This run uses the IHP SG13G2 PDK with a modified .lib file. The gates' delay, capacitance and power values were changed, so the results differ from those of the original IHP SG13G2. The other PDK files (.lef, .gds, wire RC) are unchanged.

<file path="src/rtl/prim_edge_evt_arb.sv">
// rtl/prim_edge_evt_arb.sv - debounced per-channel edge detector with round-robin event arbiter
// Channels are debounced, edges latched as pending flags, then offered one at a time.
module prim_edge_evt_arb #(
  parameter int NumCh     = 4,
  parameter int DebCycles = 3,
  localparam int ChW      = (NumCh > 1) ? $clog2(NumCh) : 1,
  localparam int CntW     = (DebCycles > 1) ? $clog2(DebCycles) : 1
) (
  input  logic             clk_i,
  input  logic             rst_i,
  input  logic             en_i,
  input  logic [NumCh-1:0] serial_i,
  input  logic [NumCh-1:0] rise_en_i,
  input  logic [NumCh-1:0] fall_en_i,
  input  logic             clr_ovf_i,
  input  logic             evt_ready_i,
  output logic             evt_valid_o,
  output logic [ChW-1:0]   evt_ch_o,
  output logic             evt_rise_o,
  output logic [NumCh-1:0] pending_o,
  output logic             overflow_o
);

  localparam int ChW1 = ChW + 1;

  typedef enum logic {IDLE, OFFER} state_e;

  state_e            state_q;
  logic [NumCh-1:0]  stable_q;
  logic [NumCh-1:0]  stable_d1_q;
  logic [CntW-1:0]   cnt_q [NumCh];
  logic [NumCh-1:0]  rise_pend_q;
  logic [NumCh-1:0]  fall_pend_q;
  logic [ChW-1:0]    ptr_q;
  logic              evt_valid_q;
  logic [ChW-1:0]    evt_ch_q;
  logic              evt_rise_q;
  logic              overflow_q;

  logic [NumCh-1:0]  rise_evt;
  logic [NumCh-1:0]  fall_evt;
  logic              grant;
  logic              grant_rise;
  logic [ChW-1:0]    grant_ch;
  logic [ChW:0]      scan_idx;
  logic [ChW:0]      ptr_sum;
  logic [ChW-1:0]    ptr_nxt;
  logic [NumCh-1:0]  grant_oh;
  logic [NumCh-1:0]  rise_clr;
  logic [NumCh-1:0]  fall_clr;
  logic              ovf_set;

  // While disabled, stable and its delayed copy both follow raw so re-enabling sees no edge.
  always_ff @(posedge clk_i or posedge rst_i) begin
    if (rst_i) begin
      stable_q    <= '0;
      stable_d1_q <= '0;
      for (int i = 0; i < NumCh; i++) cnt_q[i] <= '0;
    end else if (!en_i) begin
      stable_q    <= serial_i;
      stable_d1_q <= serial_i;
      for (int i = 0; i < NumCh; i++) cnt_q[i] <= '0;
    end else begin
      stable_d1_q <= stable_q;
      for (int i = 0; i < NumCh; i++) begin
        if (serial_i[i] == stable_q[i]) begin
          cnt_q[i] <= '0;
        end else if (cnt_q[i] == CntW'(DebCycles - 1)) begin
          stable_q[i] <= serial_i[i];
          cnt_q[i]    <= '0;
        end else begin
          cnt_q[i] <= cnt_q[i] + 1'b1;
        end
      end
    end
  end

  assign rise_evt = {NumCh{en_i}} &  stable_q & ~stable_d1_q & rise_en_i;
  assign fall_evt = {NumCh{en_i}} & ~stable_q &  stable_d1_q & fall_en_i;

  // Round-robin scan from ptr; rise wins over fall inside one channel.
  always_comb begin
    grant      = 1'b0;
    grant_rise = 1'b0;
    grant_ch   = '0;
    scan_idx   = '0;
    for (int i = 0; i < NumCh; i++) begin
      scan_idx = {1'b0, ptr_q} + ChW1'(i);
      if (scan_idx >= ChW1'(NumCh)) scan_idx = scan_idx - ChW1'(NumCh);
      if (!grant && (rise_pend_q[scan_idx[ChW-1:0]] || fall_pend_q[scan_idx[ChW-1:0]])) begin
        grant      = 1'b1;
        grant_ch   = scan_idx[ChW-1:0];
        grant_rise = rise_pend_q[scan_idx[ChW-1:0]];
      end
    end
    if (state_q != IDLE) grant = 1'b0;
  end

  always_comb begin
    ptr_sum = {1'b0, grant_ch} + ChW1'(1);
    ptr_nxt = (ptr_sum == ChW1'(NumCh)) ? '0 : ptr_sum[ChW-1:0];
  end

  assign grant_oh = grant ? (NumCh'(1) << grant_ch) : '0;
  assign rise_clr = grant_rise ? grant_oh : '0;
  assign fall_clr = grant_rise ? '0 : grant_oh;

  // A fresh edge landing on the cycle its flag is granted simply re-arms the flag.
  assign ovf_set = (|(rise_evt & rise_pend_q & ~rise_clr)) |
                   (|(fall_evt & fall_pend_q & ~fall_clr));

  always_ff @(posedge clk_i or posedge rst_i) begin
    if (rst_i) begin
      rise_pend_q <= '0;
      fall_pend_q <= '0;
      overflow_q  <= 1'b0;
    end else begin
      rise_pend_q <= (rise_pend_q & ~rise_clr) | rise_evt;
      fall_pend_q <= (fall_pend_q & ~fall_clr) | fall_evt;
      overflow_q  <= ovf_set | (overflow_q & ~clr_ovf_i);
    end
  end

  always_ff @(posedge clk_i or posedge rst_i) begin
    if (rst_i) begin
      state_q     <= IDLE;
      ptr_q       <= '0;
      evt_valid_q <= 1'b0;
      evt_ch_q    <= '0;
      evt_rise_q  <= 1'b0;
    end else begin
      case (state_q)
        IDLE: begin
          if (grant) begin
            evt_valid_q <= 1'b1;
            evt_ch_q    <= grant_ch;
            evt_rise_q  <= grant_rise;
            ptr_q       <= ptr_nxt;
            state_q     <= OFFER;
          end
        end
        OFFER: begin
          if (evt_ready_i) begin
            evt_valid_q <= 1'b0;
            state_q     <= IDLE;
          end
        end
        default: state_q <= IDLE;
      endcase
    end
  end

  assign evt_valid_o = evt_valid_q;
  assign evt_ch_o    = evt_ch_q;
  assign evt_rise_o  = evt_rise_q;
  assign pending_o   = rise_pend_q | fall_pend_q;
  assign overflow_o  = overflow_q;

endmodule
</file>
<file path="config.mk">
export PLATFORM = ihp-sg13g2
export DESIGN_NAME = prim_edge_evt_arb
export DESIGN_NICKNAME = d
export VERILOG_FILES = /design/src/rtl/prim_edge_evt_arb.sv
export SDC_FILE = /design/constraint.sdc
export NUM_CORES = 1
export LEC_CHECK = 0
export BUFFER_PORTS_ARGS = -buffer_cell sg13g2_buf_1
export CAP_MARGIN = 20
export CORE_UTILIZATION = 58
export CTS_CLUSTER_DIAMETER = 80
export DETAILED_ROUTE_END_ITERATION = 10
export HOLD_SLACK_MARGIN = 0.06
export LIB_FILES = /design/modified/sg13g2_stdcell_typ_1p20V_25C.lib
export PLACE_DENSITY = 0.81
export SLEW_MARGIN = 20
export SYNTH_ARGS = -nofsm -noshare
export SYNTH_HDL_FRONTEND = slang
export SYNTH_SLANG_ARGS = --single-unit
</file>
<file path="constraint.sdc">
create_clock -name clk_i -period 1.4 [get_ports clk_i]
set_input_delay 0.14 -clock clk_i [delete_from_list [all_inputs] [get_ports clk_i]]
set_output_delay 0.14 -clock clk_i [all_outputs]
set_load 0.1 [all_outputs]
</file>
<file path="ihp-sg13g2_excerpts/config.mk">
# From ihp-sg13g2/config.mk (excerpt)
# The design's config.mk overrides what is set with ?=.
export DONT_USE_CELLS += \
sg13g2_lgcp_1 \
sg13g2_sighold \
sg13g2_slgcp_1 \
sg13g2_dfrbp_2
export CORE_MARGIN ?= 17.5
export PLACE_DENSITY ?= 0.65
export MIN_ROUTING_LAYER    ?= Metal2
export MAX_ROUTING_LAYER    ?= Metal5
</file>
<file path="ihp-sg13g2_excerpts/tech.lef">
# From ihp-sg13g2/lef/sg13g2_tech.lef (excerpt)
LAYER Metal2
  TYPE ROUTING ;
  DIRECTION VERTICAL ;
  PITCH 0.48 ;
  WIDTH 0.20 ;
END Metal2
LAYER Metal3
  TYPE ROUTING ;
  DIRECTION HORIZONTAL ;
  PITCH 0.42 ;
  WIDTH 0.20 ;
END Metal3
LAYER Metal4
  TYPE ROUTING ;
  DIRECTION VERTICAL ;
  PITCH 0.48 ;
  WIDTH 0.20 ;
END Metal4
LAYER Metal5
  TYPE ROUTING ;
  DIRECTION HORIZONTAL ;
  PITCH 0.42 ;
  WIDTH 0.20 ;
END Metal5
# From ihp-sg13g2/lef/sg13g2_stdcell.lef (excerpt)
SITE CoreSite
  CLASS CORE ;
  SIZE 0.48 BY 3.78 ;
END CoreSite
</file>
<file path="ihp-sg13g2_excerpts/setRC.tcl">
# From ihp-sg13g2/setRC.tcl (excerpt)
# Resistance in kohm and capacitance in pF, per um of wire. Final timing uses extracted values instead.
set_layer_rc -layer Metal2 -resistance 2.53519E-03 -capacitance 1.69121E-04
set_layer_rc -layer Metal3 -resistance 1.54329E-03 -capacitance 1.82832E-04
set_layer_rc -layer Metal4 -resistance 6.31424E-04 -capacitance 1.66454E-04
set_layer_rc -layer Metal5 -resistance 6.84051E-04 -capacitance 8.57431E-05
set_wire_rc -signal -resistance 2.07259E-03 -capacitance 1.73072E-04
set_wire_rc -clock -resistance 2.48603E-03 -capacitance 1.44812E-04
</file>
<file path="ihp-sg13g2_excerpts/modified/cells.lib">
/* modified .lib (not the original values) */
/* Excerpt of the modified library that the flow read. It holds, for a selection of cell families,
   the type with the most instances after synthesis (run 1). It also covers part of the worst setup
   path after synthesis (run 1). Delay tables are given for some arcs of that path, cut to the rows
   and columns near its slews and loads. The other tables are samples, cut to their first index
   points. Everything else is left out. */
/* /design/modified/sg13g2_stdcell_typ_1p20V_25C.lib (modified) */
library (sg13g2_stdcell_typ_1p20V_25C) {
  delay_model : table_lookup;
  capacitive_load_unit (1,pf);
  leakage_power_unit : "1pW";
  time_unit : "1ns";
  voltage_unit : "1V";
  nom_voltage : 1.2;
  power_lut_template (POWER_7x7ds1) {
    variable_1 : input_transition_time;
    variable_2 : total_output_net_capacitance;
  }
  lu_table_template (TIMING_DELAY_7x7ds1) {
    variable_1 : input_net_transition;
    variable_2 : total_output_net_capacitance;
  }
  power_lut_template (passive_POWER_7x1ds1) {
    variable_1 : input_transition_time;
  }
  cell (sg13g2_a21oi_1) {
    area : 9.072;
    cell_leakage_power : 103.029;
    pin (Y) {
      direction : "output";
      function : "!((A1*A2)+B1)";
      max_capacitance : 0.3;
    }
    pin (A1) {
      direction : "input";
      capacitance : 0.00331531;
    }
    pin (A2) {
      direction : "input";
      capacitance : 0.00335444;
    }
    pin (B1) {
      direction : "input";
      capacitance : 0.00316612;
    }
  }
  cell (sg13g2_a21oi_2) {
    area : 14.5152;
    pin (Y) {
      direction : "output";
      function : "!((A1*A2)+B1)";
      max_capacitance : 0.6;
      timing () {
        related_pin : "A2";
        timing_sense : negative_unate;
        timing_type : combinational;
        cell_fall (TIMING_DELAY_7x7ds1) {
          index_1 ("0.0186, 0.0966");
          index_2 ("0.001, 0.0468");
          values ( \
            "0.0309511, 0.104823", \
            "0.0522124, 0.133237" \
          );
        }
      }
    }
    pin (A1) {
      direction : "input";
      capacitance : 0.00639434;
    }
    pin (A2) {
      direction : "input";
      capacitance : 0.00668831;
    }
    pin (B1) {
      direction : "input";
      capacitance : 0.00620412;
    }
  }
  cell (sg13g2_and4_1) {
    area : 14.5152;
    cell_leakage_power : 116.97;
    pin (X) {
      direction : "output";
      function : "(A*B*C*D)";
      max_capacitance : 0.3;
      timing () {
        related_pin : "A";
        timing_sense : positive_unate;
        timing_type : combinational;
        cell_rise (TIMING_DELAY_7x7ds1) {
          index_1 ("0.0186, 0.0966");
          index_2 ("0.001, 0.0234, 0.039");
          values ( \
            "0.0864751, 0.149454, 0.184086", \
            "0.109334, 0.172834, 0.207404" \
          );
        }
      }
    }
    pin (A) {
      direction : "input";
      capacitance : 0.00279633;
    }
    pin (B) {
      direction : "input";
      capacitance : 0.00294503;
    }
    pin (C) {
      direction : "input";
      capacitance : 0.0029396;
    }
    pin (D) {
      direction : "input";
      capacitance : 0.002949;
    }
  }
  cell (sg13g2_buf_2) {
    area : 9.072;
    pin (X) {
      direction : "output";
      function : "A";
      max_capacitance : 0.6;
      timing () {
        related_pin : "A";
        timing_sense : positive_unate;
        timing_type : combinational;
        cell_rise (TIMING_DELAY_7x7ds1) {
          index_1 ("0.0186, 0.0966, 0.174");
          index_2 ("0.001, 0.0468");
          values ( \
            "0.0420512, 0.0946515", \
            "0.0701313, 0.123542", \
            "0.0882998, 0.142822" \
          );
        }
      }
    }
    pin (A) {
      direction : "input";
      capacitance : 0.00230495;
    }
  }
  cell (sg13g2_buf_4) {
    area : 14.5152;
    cell_leakage_power : 209.159;
    pin (X) {
      direction : "output";
      function : "A";
      max_capacitance : 1.2;
    }
    pin (A) {
      direction : "input";
      capacitance : 0.00325789;
    }
  }
  cell (sg13g2_dfrbpq_1) {
    area : 48.9888;
    cell_leakage_power : 347.151;
    pin (Q) {
      direction : "output";
      function : "IQ";
      max_capacitance : 0.3;
      timing () {
        related_pin : "CLK";
        timing_sense : non_unate;
        timing_type : rising_edge;
        cell_rise (TIMING_DELAY_7x7ds1) {
          index_1 ("0.0186, 0.0966");
          index_2 ("0.001, 0.0234");
          values ( \
            "0.132865, 0.188323", \
            "0.164801, 0.220747" \
          );
        }
      }
    }
    pin (CLK) {
      direction : "input";
      capacitance : 0.00249271;
      internal_power () {
        rise_power (passive_POWER_7x1ds1) {
          index_1 ("0.0186, 0.0966, 0.174");
          values ( \
            "0.0111573, 0.0107671, 0.0107938" \
          );
        }
      }
    }
    pin (D) {
      direction : "input";
      capacitance : 0.00127766;
    }
    pin (RESET_B) {
      direction : "input";
      capacitance : 0.00457799;
    }
    ff (IQ,IQN) {
      clear : "RESET_B'";
      clocked_on : "CLK";
      next_state : "D";
    }
  }
  cell (sg13g2_inv_1) {
    area : 5.4432;
    cell_leakage_power : 47.8824;
    pin (Y) {
      direction : "output";
      function : "!(A)";
      max_capacitance : 0.3;
      timing () {
        related_pin : "A";
        timing_sense : negative_unate;
        timing_type : combinational;
        cell_rise (TIMING_DELAY_7x7ds1) {
          index_1 ("0.0186, 0.0966, 0.174");
          index_2 ("0.0648, 0.108, 0.18");
          values ( \
            "0.189539, 0.30296, 0.492264", \
            "0.231753, 0.345276, 0.535371", \
            "0.271655, 0.385562, 0.574673" \
          );
        }
      }
      internal_power () {
        related_pin : "A";
        rise_power (POWER_7x7ds1) {
          index_1 ("0.0186, 0.0966, 0.174");
          index_2 ("0.001, 0.0234");
          values ( \
            "0.00162466, 0.00208921", \
            "0.00162417, 0.00183061", \
            "0.0018205, 0.00177101" \
          );
        }
      }
    }
    pin (A) {
      direction : "input";
      capacitance : 0.00295347;
    }
  }
  cell (sg13g2_mux2_1) {
    area : 18.144;
    cell_leakage_power : 147.803;
    pin (X) {
      direction : "output";
      function : "(!S*A0)+(S*A1)";
      max_capacitance : 0.3;
      timing () {
        related_pin : "A0";
        timing_sense : positive_unate;
        timing_type : combinational;
        cell_rise (TIMING_DELAY_7x7ds1) {
          index_1 ("0.0186, 0.0966, 0.174");
          index_2 ("0.001, 0.0234, 0.039");
          values ( \
            "0.0451022, 0.0854183, 0.11076", \
            "0.0653764, 0.105882, 0.131279", \
            "0.0791729, 0.120189, 0.145667" \
          );
        }
      }
    }
    pin (A0) {
      direction : "input";
      capacitance : 0.00294738;
    }
    pin (A1) {
      direction : "input";
      capacitance : 0.00305769;
    }
    pin (S) {
      direction : "input";
      capacitance : 0.00535333;
    }
  }
  cell (sg13g2_nand2_1) {
    area : 7.2576;
    cell_leakage_power : 39.8103;
    pin (Y) {
      direction : "output";
      function : "!(A*B)";
      max_capacitance : 0.3;
    }
    pin (A) {
      direction : "input";
      capacitance : 0.00222217;
    }
    pin (B) {
      direction : "input";
      capacitance : 0.00229315;
    }
  }
  cell (sg13g2_nand2b_1) {
    area : 9.072;
    pin (Y) {
      direction : "output";
      function : "!(!A_N*B)";
      max_capacitance : 0.3;
      timing () {
        related_pin : "A_N";
        timing_sense : positive_unate;
        timing_type : combinational;
        cell_fall (TIMING_DELAY_7x7ds1) {
          index_1 ("0.0186, 0.0966");
          index_2 ("0.001, 0.0234");
          values ( \
            "0.0582648, 0.147578", \
            "0.088218, 0.178083" \
          );
        }
      }
    }
    pin (A_N) {
      direction : "input";
      capacitance : 0.00172648;
    }
    pin (B) {
      direction : "input";
      capacitance : 0.00232953;
    }
  }
  cell (sg13g2_nor2_1) {
    area : 7.2576;
    pin (Y) {
      direction : "output";
      function : "!(A+B)";
      max_capacitance : 0.3;
      timing () {
        related_pin : "A";
        timing_sense : negative_unate;
        timing_type : combinational;
        cell_fall (TIMING_DELAY_7x7ds1) {
          index_1 ("0.0186, 0.0966, 0.174");
          index_2 ("0.001, 0.0234");
          values ( \
            "0.0186088, 0.056728", \
            "0.0380632, 0.0912028", \
            "0.0492195, 0.117397" \
          );
        }
      }
    }
    pin (A) {
      direction : "input";
      capacitance : 0.00322312;
    }
    pin (B) {
      direction : "input";
      capacitance : 0.0030942;
    }
  }
  cell (sg13g2_nor4_1) {
    area : 10.8864;
    cell_leakage_power : 64.8452;
    pin (Y) {
      direction : "output";
      function : "!(A+B+C+D)";
      max_capacitance : 0.3;
    }
    pin (A) {
      direction : "input";
      capacitance : 0.00316595;
    }
    pin (B) {
      direction : "input";
      capacitance : 0.00318318;
    }
    pin (C) {
      direction : "input";
      capacitance : 0.00315067;
    }
    pin (D) {
      direction : "input";
      capacitance : 0.00300255;
    }
  }
  cell (sg13g2_o21ai_1) {
    area : 9.072;
    cell_leakage_power : 62.0536;
    pin (Y) {
      direction : "output";
      function : "!((A1+A2)*B1)";
      max_capacitance : 0.3;
      timing () {
        related_pin : "A1";
        timing_sense : negative_unate;
        timing_type : combinational;
        cell_rise (TIMING_DELAY_7x7ds1) {
          index_1 ("0.0186, 0.0966");
          index_2 ("0.001, 0.0234");
          values ( \
            "0.0561469, 0.187847", \
            "0.0800926, 0.215067" \
          );
        }
      }
      internal_power () {
        related_pin : "B1";
        rise_power (POWER_7x7ds1) {
          index_1 ("0.0186, 0.0966, 0.174");
          index_2 ("0.001, 0.0234");
          values ( \
            "0.00236481, 0.00308194", \
            "0.00215065, 0.00275236", \
            "0.0023577, 0.00255036" \
          );
        }
      }
    }
    pin (A1) {
      direction : "input";
      capacitance : 0.00286582;
    }
    pin (A2) {
      direction : "input";
      capacitance : 0.00283951;
    }
    pin (B1) {
      direction : "input";
      capacitance : 0.00272819;
    }
  }
  cell (sg13g2_or2_1) {
    area : 9.072;
    cell_leakage_power : 97.6607;
    pin (X) {
      direction : "output";
      function : "(A+B)";
      max_capacitance : 0.3;
      timing () {
        related_pin : "A";
        timing_sense : positive_unate;
        timing_type : combinational;
        cell_rise (TIMING_DELAY_7x7ds1) {
          index_1 ("0.0186, 0.0966");
          index_2 ("0.001, 0.0234, 0.039");
          values ( \
            "0.038893, 0.0844153, 0.114384", \
            "0.064536, 0.110419, 0.140425" \
          );
        }
      }
    }
    pin (A) {
      direction : "input";
      capacitance : 0.00261688;
    }
    pin (B) {
      direction : "input";
      capacitance : 0.00243495;
    }
  }
  cell (sg13g2_xnor2_1) {
    area : 14.5152;
    cell_leakage_power : 87.6452;
    pin (Y) {
      direction : "output";
      function : "!(A^B)";
      max_capacitance : 0.3;
      timing () {
        related_pin : "A";
        timing_sense : non_unate;
        timing_type : combinational;
        cell_rise (TIMING_DELAY_7x7ds1) {
          index_1 ("0.0186, 0.0966");
          index_2 ("0.001, 0.0234, 0.039");
          values ( \
            "0.0348135, 0.119306, 0.176862", \
            "0.0524402, 0.139893, 0.197683" \
          );
        }
      }
    }
    pin (A) {
      direction : "input";
      capacitance : 0.00556557;
    }
    pin (B) {
      direction : "input";
      capacitance : 0.00503743;
    }
  }
}
</file>
Results with the modified .lib:
## Word-level counts from Yosys, hierarchy flattened

Cells that the tools add are included.

| word-level totals | value |
|---|---|
| input port bits | 17 |
| flip-flop bits (word level) | 32 |
| output and inout port bits | 9 |

| cells by class | value |
|---|---|
| add/subtract/negate cells | 12 |
| reduce and logical (&&, ||, !) cells | 18 |
| magnitude comparators | 8 |
| shifts and indexed selects | 1 |
| muxes and demuxes | 62 |
| bitwise gates (word level) | 24 |
| equality and inequality tests | 19 |

Operator list:

| kind | count |
|---|---|
| 4-bit bitwise AND | 12 |
| 2-bit 2-to-1 mux | 17 |
| 1-bit 2-to-1 mux | 29 |
| 4-bit 2-to-1 mux | 5 |
| 1-bit binary-select mux with 2-bit select | 8 |
| 4-bit NOT | 4 |
| 2-bit by 3-bit < comparator with 1-bit output (second input constant) | 4 |
| 2-bit != test (second input constant) | 6 |
| 4-bit bitwise OR | 3 |
| 2-bit AND reduction | 6 |
| 3-bit greater-or-equal comparator (second input constant) | 3 |
| 2-bit by 1-bit adder with 2-bit output (second input constant) | 4 |
| 2-bit == test (second input constant) | 4 |
| 8-bit 2-to-1 mux | 1 |
| 2-bit by 1-bit != test with 1-bit output (second input constant) | 4 |
| 4-bit OR reduction | 2 |
| 2-bit by 1-bit subtractor with 2-bit output (second input constant) | 4 |
| 2-bit by 1-bit adder with 3-bit output (second input constant) | 2 |
| 2-bit by 2-bit adder with 3-bit output (second input constant) | 2 |
| 1-bit == test | 4 |
| 1-bit logical OR | 4 |
| 1-bit one-hot mux with 2 select lines | 2 |
| 1-bit by 2-bit << shifter with 4-bit output (first input constant) | 1 |
| 3-bit == test (second input constant) | 1 |
| other kinds (6) | 12 |

## Logic depth before layout (Yosys ltp)

Gate-level depths: netlist (run 1).

| logic depth | value |
|---|---|
| depth after elaboration | 23 |
| gate-level depth with buffers | 10 |
| depth with buffers taken out | 9 |

## Worst setup path after synthesis (run 1)

Ideal clock, no wire load.

| timing path | value |
|---|---|
| path type | reg-to-reg |
| from | register rise_pend_q[3] |
| to | register overflow_q (netlist: overflow_o) |
| stages on the path, launching flop included | 11 |
| arrival | 1.155 ns |
| required time | 1.289 ns |
| buffers on the path | 1 |
| path slack | 0.134 ns |
| cells stage by stage | dfrbpq_1 -> buf_2 -> nor2_1 -> inv_1 -> nand2_1 -> a21oi_1 -> a21o_1 -> a21oi_2 -> nand2b_1 -> a221oi_1 -> nand4_1 |

| between the ends | value |
|---|---|
| cells in the longest elaborated chain, start to end | 21 |

RTL lines:

| what | line | text |
|---|---|---|
| start: declaration | 32 | `logic [NumCh-1:0] rise_pend_q;` |
| start signal: assignment | 118 | `rise_pend_q <= (rise_pend_q & ~rise_clr) \| rise_evt;` |
| 1-bit binary-select mux with 2-bit select | 90, 93 |  |
| 1-bit 2-to-1 mux (not written as such) | 90, 93 |  |
| 1-bit logical OR | 90 | `if (!grant && (rise_pend_q[scan_idx[ChW-1:0]] \|\| fall_pend_q[scan_idx[ChW-1:0]])) begin` |
| 1-bit 2-to-1 mux | 90 |  |
| 1-bit zero test | 90 |  |
| 1-bit logical AND | 90 |  |
| 1-bit 2-to-1 mux | 90 |  |
| 1-bit zero test | 90 |  |
| [5 not listed] | - |  |
| 1-bit by 2-bit << shifter with 4-bit output / 1-bit 2-to-1 mux (equally long branches) | 104, 96 |  |
| 4-bit 2-to-1 mux | 104 | `assign grant_oh = grant ? (NumCh'(1) << grant_ch) : '0;` |
| 4-bit 2-to-1 mux, on equally long branches | 105, 106 |  |
| 4-bit NOT, on equally long branches | 109, 110 |  |
| 4-bit bitwise AND, on equally long branches | 109, 110 |  |
| 4-bit OR reduction, on equally long branches | 109, 110 |  |
| 1-bit bitwise OR * | 109 | `assign ovf_set = (\|(rise_evt & rise_pend_q & ~rise_clr)) \|` |
| 1-bit bitwise OR * | 120 | `overflow_q <= ovf_set \| (overflow_q & ~clr_ovf_i);` |
| end signal: assignment | 120 |  |
| end: declaration | 38 | `logic overflow_q;` |

Every way passes the cells marked *; elsewhere a longest branch is shown, timed or not. The select of a mux whose other input is x is not followed.
A chain may end at the register's enable or synchronous reset.

## Final worst setup path (run 1)

| timing path | value |
|---|---|
| from | register ptr_q[0] |
| to | register overflow_q (netlist: overflow_o) |

| between the ends | value |
|---|---|
| cells in the longest elaborated chain, start to end | 23 |

RTL lines:

| what | line | text |
|---|---|---|
| start: declaration | 34 | `logic [ChW-1:0] ptr_q;` |
| start signal: assignment | 138 | `ptr_q <= ptr_nxt;` |
| branches (longest 21 deep; another with 2-bit by 1-bit adder with 3-bit output) | - |  |
| 1-bit bitwise OR * | 109 |  |
| 1-bit bitwise OR * | 120 |  |

Mark *: on every way between the ends. The select of a mux whose other input is x is not followed.

## Cells and area after synthesis (run 1), for the excerpt's cell types

Cells by type:

| cell type | count | area of all instances (µm²) |
|---|---|---|
| dfrbpq_1 | 32 | 1567.6 |
| inv_1 | 26 | 141.5 |
| o21ai_1 | 21 | 190.5 |
| nand2_1 | 16 | 116.1 |
| nor4_1 | 13 | 141.5 |
| a21oi_1 | 10 | 90.7 |
| nor2_1 | 8 | 58.1 |
| nand2b_1 | 7 | 63.5 |
| or2_1 | 7 | 63.5 |
| mux2_1 | 6 | 108.9 |
| and4_1 | 4 | 58.1 |
| buf_4 | 4 | 58.1 |
| buf_2 | 4 | 36.3 |
| xnor2_1 | 2 | 29.0 |
| a21oi_2 | 1 | 14.5 |
| types not in the excerpt (18) | 58 | 807.3 |
| all cells | 219 | 3545.2 |

## Cell delays on the worst setup path before layout (run 1)

Ideal clock, no wire load.

| start of the path | value |
|---|---|
| path type | reg-to-reg |
| launch clock arrival | 0.0000 ns |

Arc by arc:

| cell type | arc | edge in and out | slew at the input (ns) | fanout | load (pF) | arc delay (ns) |
|---|---|---|---|---|---|---|
| dfrbpq_1 | CLK->Q | rise->rise | 0.0000 | 1 | 0.0023 | 0.1286 |
| buf_2 | A->X | rise->rise | 0.0190 | 9 | 0.0270 | 0.0720 |
| nor2_1 | A->Y | rise->fall | 0.0491 | 2 | 0.0051 | 0.0343 |
| inv_1 | A->Y | fall->rise | 0.0261 | 5 | 0.1120 | 0.3175 |
| nand2_1 | B->Y | rise->fall | 0.4337 | 1 | 0.0033 | 0.1101 |
| a21oi_1 | A2->Y | fall->rise | 0.0751 | 1 | 0.0030 | 0.0663 |
| a21o_1 | B1->X | rise->rise | 0.0428 | 1 | 0.0068 | 0.0614 |
| a21oi_2 | A2->Y | rise->fall | 0.0330 | 9 | 0.0229 | 0.0708 |
| nand2b_1 | A_N->Y | fall->fall | 0.0659 | 3 | 0.0082 | 0.1051 |
| a221oi_1 | A1->Y | fall->rise | 0.0613 | 1 | 0.0024 | 0.1025 |
| nand4_1 | B->Y | rise->fall | 0.0768 | 1 | 0.0013 | 0.0864 |

| at the end point | value |
|---|---|
| arrival | 1.1549 ns |
| required time | 1.2890 ns |
| path slack | 0.1341 ns |

Results with the modified .lib:
==> reports/results.ini, run 1 <==
[power]
power.density_mw_per_mm2 = 1020
peakVddDrop_mv = 7.97
p_int_mw = 2.53
pwr-share-comb = 0.414
p_switching_mw = 1.31
p_seq_frac = 0.461
p_sw_frac = 0.341
pwr-share-clk = 0.124
leakagePower_nw = 120

[timing]
fin_crit_sh = 0.880
period_needed_ps = 1230
max_freq_mhz = 811
final-hold-violation-count = 0
relSlewSlack = 0.872
rsz0062_at_grt = no
hold_slack_ps = 102
drv_slew = 0
drv_fanout = 0
setup_viol = 0
worstMarginPinSlew_ps = 321
finalSetupTns_ps = 0
skew_ps = 1.52

[critical_path]
start_kind = register
path_cells = inv_2 -> buf_1 -> a221oi_1 -> o21ai_1 -> a21oi_1 -> nor2_1 -> nand2b_1 -> a221oi_1 -> nand4_1
crit_top_cell = a221oi_1
endpoint_kind = register
criticalPathCategory = reg2reg
slowest_delay_ps = 230
path_max_fanout = 8
worstPathRequired_ps = 1440
critical_path_arrival_ps = 1270
crit_path_top_delay_cell = dfrbpq_1

[layout]
fin_cells = 255
diodes = 0
nets = 274
syn2layout_area_growth_pct = 5.63
drive_gt1_frac = 0.0667

[logic_synthesis]
yosys-top-cells-area = dfrbpq_1 44%, o21ai_1 5.4%, mux4_1 4.3%
synth_top_area_share = 0.442
syn-num-nets = 236
ys.warnings.count = 1
yosys.cell_types.count = 33
avgSynthCellArea_um2 = 16.2
yosysTopAreaCell = dfrbpq_1
synth-seq-area-share = 0.442
syn_inst = 219
synth-seq-cells = 32
synthesis.area_mm2 = 0.00355

[cts]
clk_path_buf_depth = 2
cts_root_buffer = buf_4
clk_latency_ps = 150
cts.repair_timing.setup_buffer_count = 0
cts_buffers = 9
hold_buffers = 0
cts_tree = built
clk_pin_slew_ps = 30
clock-sinks = 32
cts_resized = 0
cts.htree.levels = 3

[drt]
firstDrtPassIters = 4
routedWlPerCell_um = 23.7
postRouteAntennaNets = 0
remaining_drc_errors = 0
routed_wl_mm = 6.05
viasPerCell = 6.47
vias = 1650
drt-initial-drc-count = 103

[status]
run_status = complete, no violations

[flow_run]
maxCapViolCount = 0

[place]
gp_congestion = 0.489
dp_cells = 246
port_buffers = 25
dp_hpwl_mm = 4.83

[floorplan]
core_region_area_mm2 = 0.00588
n_tap_cell = 0
die_w_um = 113
ios = 26
die_area_mm2 = 0.0128
start_util = 0.603
placementRows = 20
fp.dieH_um = 113

[grt]
track_usage = 0.0704
grt_max_degree = 9
grt_overflow_total = 0
grt_antenna_before_repair = 0
grt_first_pass_wirelength_mm = 9.96
grt_pass1_vias = 1651

[min_path]
hp-class = in2reg

## power by group through the flow
stage	sequential [mW]	clock, mW	combinational (mW)
global route	1.80	0.518	1.71
CTS	1.76	0.488	1.59
global placement	1.77	0	1.55
floorplan	1.84	0	1.40
detailed placement	1.77	0	1.58
finish	1.77	0.477	1.59
## flip-flops by register name, indices dropped and copies added (netlist names)
signal	cells
fall_pend_q	4
overflow_o	1
evt_ch_o	2
state_q	1
rise_pend_q	4
cnt_q	8
evt_valid_o	1
stable_q	4
stable_d1_q	4
ptr_q	2
evt_rise_o	1
## cell usage in the layout (no fill, tap or decap), types with 2 or more instances in the layout
| cell type | instances |
|---|---|
| nor2_1 | 8 |
| a22oi_1 | 4 |
| and2_1 | 4 |
| nor2b_1 | 4 |
| buf_1 | 40 |
| nor3_1 | 2 |
| o21ai_1 | 21 |
| and4_1 | 4 |
| nand2b_1 | 7 |
| dfrbpq_1 | 32 |
| nand4_1 | 9 |
| buf_4 | 9 |
| nand3_1 | 7 |
| mux2_1 | 6 |
| or2_1 | 7 |
| nor4_1 | 13 |
| nand2_1 | 16 |
| inv_2 | 2 |
| a221oi_1 | 3 |
| xnor2_1 | 2 |
| a21o_1 | 6 |
| inv_1 | 26 |
| xor2_1 | 2 |
| nand2_2 | 2 |
| a21oi_1 | 10 |
| mux4_1 | 4 |
## cells in the mapped netlist
master	instances
xor2_1	2
xnor2_1	2
nand3_1	7
inv_2	2
a21o_1	6
buf_2	4
nand2_2	2
nor4_1	13
nand2b_2	1
and4_1	4
a21oi_1	10
nor2_2	1
nor2b_1	4
and2_1	4
buf_1	3
mux2_1	6
or3_1	1
a21oi_2	1
buf_8	1
nor3_1	2
nor2_1	8
nand2b_1	7
o21ai_1	21
mux4_1	4
a221oi_1	3
or2_1	7
a22oi_1	4
inv_1	26
dfrbpq_1	32
buf_16	2
nand2_1	16
buf_4	4
nand4_1	9
## critical path, delay by kind of cell, from the launching register on
kind            cells  cell delay, ps
flops               1             230
compound gates      4             410
buf+inv             2             180
simple gates        3             320
## layer usage
metal   vias to the layer above  routed length (um)  track usage
Metal5                        -                   0            0
Metal4                        0                 224      0.00189
Metal3                       48                2510        0.101
Metal2                      737                3320        0.190
Metal1                      865                   -            -
## metrics by stage
step / power [mW] / utilization / setup slack [ps] / instance area [um2]
6_report: 3.83 / 0.637 / 168 / 3740
5_1_grt: 4.03 / 0.637 / 16.9 / 3740
4_1_cts: 3.84 / 0.637 / 151 / 3740
3_5_place_dp: 3.34 / 0.615 / 144 / 3610
3_3_place_gp: 3.31 / 0.615 / 184 / 3610
2_1_floorplan: 3.23 / - / 134 / 3550
## cell type report
class | instances | area [um2]
Clock buffer | 9 | 131
Timing Repair Buffer | 41 | 299
Fill cell | 307 | 2130
Sequential cell | 32 | 1570
Inverter | 28 | 156
Multi-Input combinational cell | 145 | 1590
## logic make-up (layout without fill, tap and decap cells)
| family | count (synthesis) | count (layout) | synth area share |
|---|---|---|---|
| mux | 10 | 10 | 0.0737 |
| simple gates | 86 | 86 | 0.229 |
| compound gates | 45 | 45 | 0.129 |
| buf+inv | 42 | 78 | 0.109 |
| xor+xnor | 4 | 4 | 0.0164 |
| flops | 32 | 32 | 0.442 |
## final timing paths
kind	start	endpoint	slack, ps	cells past startpoint
setup / recovery	ptr_q[0]	overflow_o	170	9
hold / removal	evt_ready_i	state_q	100	2
setup reg to reg	ptr_q[0]	overflow_o	170	9
hold reg to reg	cnt_q[6]	cnt_q[6]	210	1
max in group asynchronous	rst_i	cnt_q[5]	840	4
min in group asynchronous	rst_i	rise_pend_q[3]	240	2
No activity file was read; power rests on OpenSTA's default activity.
==> run 2: changes to the inputs <==
CORE_UTILIZATION = 35   (was 58)
PLACE_DENSITY = default   (was 0.81)
Results with the modified .lib:
==> run 2 against run 1 <==
Net effect: via count down 2.5%; hold slack gained 4.9 ps; first-iteration DRC count shrank 22%; cell count is the same; largest cell class unchanged; sequential power about the same; worst setup slack worse by 43 ps; die area increased by 44%; final area is essentially flat; sequential cell count unchanged; maximum frequency is 3.4% lower; count of clock-buffer cells in the layout stayed put; wire length grew 0.46%.
==> reports/results.ini, run 2 (synthesis gave the netlist of run 1 again) <==
[drt]
routed_wl_mm = 6.08  ; +0.46%
drt-initial-drc-count = 80  ; -22%
postRouteAntennaNets = 0  ; unchanged
dr_wl_metal3_mm = 2.94  ; +17%
remaining_drc_errors = 0  ; unchanged
routedWlPerCell_um = 23.8  ; +0.46%
wirelength_metal2_mm = 3.05  ; -8.0%
firstDrtPassIters = 4  ; unchanged
wl_metal4_um = 83  ; -63%
vias = 1608  ; -2.5%
viasPerCell = 6.31  ; -2.5%

[min_path]
hp-class = in2reg
hold_path_depth = 2  ; unchanged

[cts]
cts_resized = 0  ; unchanged
cts_tree = built
clk_pin_slew_ps = 30  ; about the same
clk_latency_ps = 150  ; about the same
cts.repair_timing.setup_buffer_count = 0  ; unchanged
clock-sinks = 32  ; unchanged
hold_buffers = 0  ; unchanged
cts_buffers = 9  ; unchanged
cts.htree.levels = 3  ; unchanged
clk_path_buf_depth = 2  ; unchanged
cts_root_buffer = buf_4

[timing]
drv_slew = 0  ; unchanged
rsz0062_at_grt = no
relSlewSlack = 0.874  ; +0.00202
period_needed_ps = 1280  ; +43.3 ps
fin_crit_sh = 0.911  ; +0.0310
setup_viol = 0  ; unchanged
skew_ps = 1.40  ; -0.117 ps
final-hold-violation-count = 0  ; unchanged
worstMarginPinSlew_ps = 315  ; -5.07 ps
max_freq_mhz = 784  ; -3.4%
finalSetupTns_ps = 0  ; unchanged
fin_ws_ps = 124  ; -43.3 ps
drv_fanout = 0  ; unchanged

[power]
p_seq_frac = 0.465  ; +0.004
pwr-share-comb = 0.410  ; -0.004
leakagePower_nw = 338  ; +180%
p_switching_mw = 1.30  ; -0.23%
p_int_mw = 2.53  ; +0.14%
pwr-share-clk = 0.126  ; +0.002
peakVddDrop_mv = 9.05  ; +14%
p_sw_frac = 0.340  ; -0.000851
power_mw = 3.83  ; about the same
power.density_mw_per_mm2 = 1020  ; about the same

[critical_path]
critical_path_arrival_ps = 1310  ; +40 ps
endpoint_kind = register
path_max_fanout = 8  ; unchanged
worstPathRequired_ps = 1430  ; about the same
criticalPathCategory = reg2reg
start_kind = register
reg2reg_depth = 9  ; unchanged

[place]
dp_slack_ps = 127  ; -16.8 ps
gp_congestion = 0.526  ; +7.6%
port_buffers = 25  ; unchanged
dpl-instance-area_mm2 = 0.00361  ; unchanged
dp_hpwl_mm = 4.78  ; -1.2%

[grt]
grt_first_pass_wirelength_mm = 10.1  ; +1.3%
track_usage = 0.0483  ; -0.0220
grt_antenna_before_repair = 0  ; unchanged
grt_pass1_vias = 1738  ; +5.3%
grt_overflow_total = 0  ; unchanged
grt_max_degree = 9  ; unchanged

[layout]
drive_gt1_frac = 0.0706  ; +0.00392
diodes = 0  ; unchanged
layout_common_cells = 40 x buf_1, 31 x dfrbpq_1, 26 x inv_1
largest_reg_flops = 8  ; unchanged
regMostFlops = cnt_q
syn2layout_area_growth_pct = 5.68  ; about the same
nets = 274  ; unchanged
fin_area_mm2 = 0.00375  ; about the same
final_common_cell = buf_1

[floorplan]
placementRows = 26  ; +30%
die_area_mm2 = 0.0184  ; +44%
ios = 26  ; unchanged
core_region_area_mm2 = 0.00986  ; +68%
n_tap_cell = 0  ; unchanged
die_w_um = 136  ; +20%
fp.dieH_um = 136  ; +20%
start_util = 0.360  ; -0.243

[flow_run]
maxCapViolCount = 0  ; unchanged

[status]
run_status = complete, no violations

run 2: cell types whose count changed in the layout (fill, tap and decap cells not counted):
cell,change
dfrbpq_1,-1
dfrbpq_2,+1
run 2: final timing paths:
path                                   to         from  slack, ps
setup / recovery               overflow_o     ptr_q[0]        120
hold / removal                    state_q  evt_ready_i        110
setup reg to reg               overflow_o     ptr_q[0]        120
hold reg to reg                  cnt_q[6]     cnt_q[6]        210
max in group asynchronous  rise_pend_q[0]        rst_i        930
min in group asynchronous     evt_ch_o[1]        rst_i        300
run 2: final cells by class:
| type | count | area [um2] |
|---|---|---|
| Fill cell | 615 | 6110 |
| Inverter | 28 | 156 |
| Timing Repair Buffer | 41 | 299 |
| Sequential cell | 32 | 1570 |
| Clock buffer | 9 | 131 |
| Multi-Input combinational cell | 145 | 1590 |
run 2: worst max-delay path: stages, from the launching register on:
cell and delay [ps]:
dfrbpq_1 280, mux4_1 170, nor2b_1 50, o21ai_1 60
nand4_1 150, buf_1 110, inv_1 80, nand3_1 100
nand3_1 50, nand4_1 100
run 2: power groups by stage:
stage | registers, mW | logic [mW] | clock network, mW
final | 1.78 | 1.57 | 0.481
after floorplan | 1.84 | 1.40 | 0
after detailed placement | 1.78 | 1.56 | 0
after CTS | 1.77 | 1.57 | 0.492
after global routing | 1.81 | 1.69 | 0.525
after global placement | 1.78 | 1.56 | 0
run 2: routing by layer:
layer / GRT usage / part of all wire / vias up
Metal2: 0.114 / 0.50 / 713
Metal5: 0 / 0 / -
Metal3: 0.0830 / 0.48 / 30
Metal1: - / - / 865
Metal4: 0 / 0.014 / 0
run 2: through the flow:
| step | utilization | std cells | hold WS [ps] |
|---|---|---|---|
| 2_1_floorplan | - | 219 | 195 |
| 3_3_place_gp | 0.367 | 246 | 202 |
| 3_5_place_dp | 0.367 | 246 | 205 |
| 4_1_cts | 0.380 | 255 | 104 |
| 5_1_grt | 0.380 | 255 | 109 |
| 6_report | 0.380 | 255 | 107 |
==> run 3: changes to the inputs <==
ABC_AREA = 1   (was default)
Results with the modified .lib:
==> run 3 against run 2 <==
Net effect: utilization rose by 3.9 points; sequential share of layout area fell by 1.6 points; die area fell by 2.4%; non-clock buffer count rose by 5; critical endpoint unchanged; global-route usage barely moved; synthesized cell count rose by 10%; first-iteration DRC count fell by 31%; cell count rose by 14%; critical path type unchanged; combinational power rose by 41%; hold slack got worse by 6.9 ps; final area rose by 3.9%; total power rose by 16%.
==> reports/results.ini, run 3 <==
[cts]
cts_tree = built
cts.htree.levels = 3  ; unchanged
clk_latency_ps = 160  ; about the same
hold_buffers = 0  ; unchanged
clk_pin_slew_ps = 30  ; about the same
clk_path_buf_depth = 2  ; unchanged
clock-sinks = 32  ; unchanged
cts_buffers = 9  ; unchanged
cts_root_buffer = buf_4

[drt]
remaining_drc_errors = 0  ; unchanged
viasPerCell = 5.79  ; -8.2%
routed_wl_mm = 6.14  ; +1.1%
firstDrtPassIters = 4  ; unchanged
routedWlPerCell_um = 21.1  ; -11%
postRouteAntennaNets = 0  ; unchanged
vias = 1684  ; +4.7%
drt-initial-drc-count = 55  ; -31%

[timing]
fin_crit_sh = 0.936  ; +0.0250
finalSetupTns_ps = 0  ; unchanged
skew_ps = 3.69  ; +2.29 ps
final-hold-violation-count = 0  ; unchanged
hold_slack_ps = 100  ; -6.91 ps
relSlewSlack = 0.873  ; -0.00149
drv_slew = 0  ; unchanged
setup_viol = 0  ; unchanged
max_freq_mhz = 763  ; -2.7%
period_needed_ps = 1310  ; +35.0 ps
drv_fanout = 0  ; unchanged
worstMarginPinSlew_ps = 319  ; +3.74 ps

[layout]
fillers = 600  ; -2.4%
final_common_cell = nor2_1
multi_input_comb_area_mm2 = 0.00165  ; +3.5%
drive_gt1_frac = 0.155  ; +0.0841
layout_common_cells = 44 x nor2_1, 41 x buf_1, 31 x dfrbpq_1
fin_cells = 291  ; +14%
regMostFlops = cnt_q
diodes = 0  ; unchanged
syn2layout_area_growth_pct = 13.5
largest_reg_flops = 8  ; unchanged
nets = 310  ; +13%
regArea_mm2 = 0.00157  ; unchanged

[grt]
grt_antenna_before_repair = 0  ; unchanged
track_usage = 0.0488  ; +0.000469
grt_max_degree = 9  ; unchanged
grt_pass1_vias = 1683  ; -3.2%
grt_overflow_total = 0  ; unchanged
grt_first_pass_wirelength_mm = 9.61  ; -4.7%

[critical_path]
critical_path.top_delay_family = simple AND/OR/NAND/NOR gates
crit_top_cell = nand2_1
endpoint_kind = register
start_kind = register
path_cells = buf_4 -> nand2_1 -> o21ai_1 -> nand2_1 -> nor2b_2 -> nand2_2 -> nor3_2 -> buf_1 -> a21oi_2 -> buf_2 -> nand2_2 -> nor3_2 -> nor3_1 -> nor2_1 -> nor2b_1 -> nand2_1
path_max_fanout = 8  ; unchanged
critPathBufInv = 3  ; +1
slowest_delay_ps = 190  ; -90 ps
critical_path_arrival_ps = 1370  ; +60 ps
crit_path_top_delay_cell = dfrbpq_2
criticalPathCategory = reg2reg
worstPathRequired_ps = 1460  ; +30 ps

[floorplan]
start_util = 0.369  ; +0.00919
ios = 26  ; unchanged
die_w_um = 134  ; -1.2%
placementRows = 25  ; -3.8%
n_tap_cell = 0  ; unchanged
die_area_mm2 = 0.0180  ; -2.4%
core_region_area_mm2 = 0.00930  ; -5.7%
fp.dieH_um = 134  ; -1.2%

[logic_synthesis]
synth_top_area_share = 0.457  ; +0.0150
yosys-top-cells-area = dfrbpq_1 46%, nor2_1 10%, a21oi_1 5.8%
synth-seq-area-share = 0.457  ; +0.0150
ys.warnings.count = 1  ; unchanged
syn-num-nets = 258  ; +9.3%
syn_inst = 241  ; +10%
yosys.cell_types.count = 25  ; -24%
synth_commonest_cells = 48 x nor2_1, 32 x dfrbpq_1, 29 x inv_1, 22 x a21oi_1, 22 x nor3_1
yosysTopAreaCell = dfrbpq_1
synthFlopType = dfrbpq_1
synthesis.area_mm2 = 0.00343  ; -3.3%
synth.most_common_cell = nor2_1
avgSynthCellArea_um2 = 14.2  ; -12%
synth-seq-cells = 32  ; unchanged

[power]
peakVddDrop_mv = 5.33  ; -41%
leakagePower_nw = 295  ; -13%
power.density_mw_per_mm2 = 1140  ; +12%

[place]
dp_cells = 275  ; +12%
dp_hpwl_mm = 4.75  ; -0.62%
gp_congestion = 0.473  ; -10%
port_buffers = 25  ; unchanged

[flow_run]
maxCapViolCount = 0  ; unchanged

[status]
run_status = complete, no violations

[min_path]
hp-class = in2reg

run 3: changes by cell type after synthesis, moves of 4 or more:
cell     change
and2_1       -4
nor4_1       -7
nor3_1      +20
o21ai_1      -8
buf_2        -4
mux4_1       -4
a21oi_1     +12
a21o_1       -6
nand4_1      -5
nor2_1      +40
and4_1       -4
buf_4        -4
or2_1        -6
run 3: worst paths after layout:
path	start	to	slack (ps)	cells past startpoint
max	ptr_q[0]	overflow_o	90	16
min	evt_ready_i	state_q	100	2
max reg2reg	ptr_q[0]	overflow_o	90	16
min reg2reg	cnt_q[4]	cnt_q[4]	210	1
max in group asynchronous	rst_i	cnt_q[2]	840	4
min in group asynchronous	rst_i	overflow_o	260	2
run 3: cell type report:
class | count | share of cell area
flip-flops and latches | 32 | 0.403
multi-input cells | 171 | 0.423
inverters | 33 | 0.0503
clock buffers | 9 | 0.0336
repair buffers | 46 | 0.0895
run 3: cells by family after synthesis:
| kind of cell | after synthesis | synth area share |
|---|---|---|
| mux | 5 | 0.0265 |
| buf+inv | 38 | 0.0804 |
| simple gates | 122 | 0.306 |
| flops | 32 | 0.457 |
| xor+xnor | 5 | 0.0212 |
| compound gates | 39 | 0.108 |
run 3: metrics by stage:
step / setup WS, ps / util / area (um2) / power, mW
global placement: 27.6 / 0.390 / 3630 / 3.73
detailed placement: 8.18 / 0.390 / 3630 / 3.73
finish: 89.3 / 0.419 / 3890 / 4.45
floorplan: 219 / - / 3430 / 3.43
global route: -21.0 / 0.419 / 3890 / 4.73
CTS: 2.11 / 0.405 / 3770 / 4.24
run 3: where the power goes:
| group | internal [mW] | switching (mW) | total (mW) |
|---|---|---|---|
| logic | 0.825 | 1.40 | 2.22 |
| registers | 1.60 | 0.143 | 1.74 |
| clock network | 0.296 | 0.192 | 0.488 |
run 3: per-layer routing:
| layer | routed length (um) | GRT usage |
|---|---|---|
| Metal5 | 0 | 0 |
| Metal4 | 94 | 0 |
| Metal3 | 2590 | 0.0789 |
| Metal2 | 3460 | 0.121 |
run 3: repair_timing:
item / in CTS / in global routing
cloned: 0 / 0
gates resized for setup: 1 / 16
endpoints found under the setup margin: 1 / 5
pin swaps: 0 / 1
setup buffers: 0 / 7
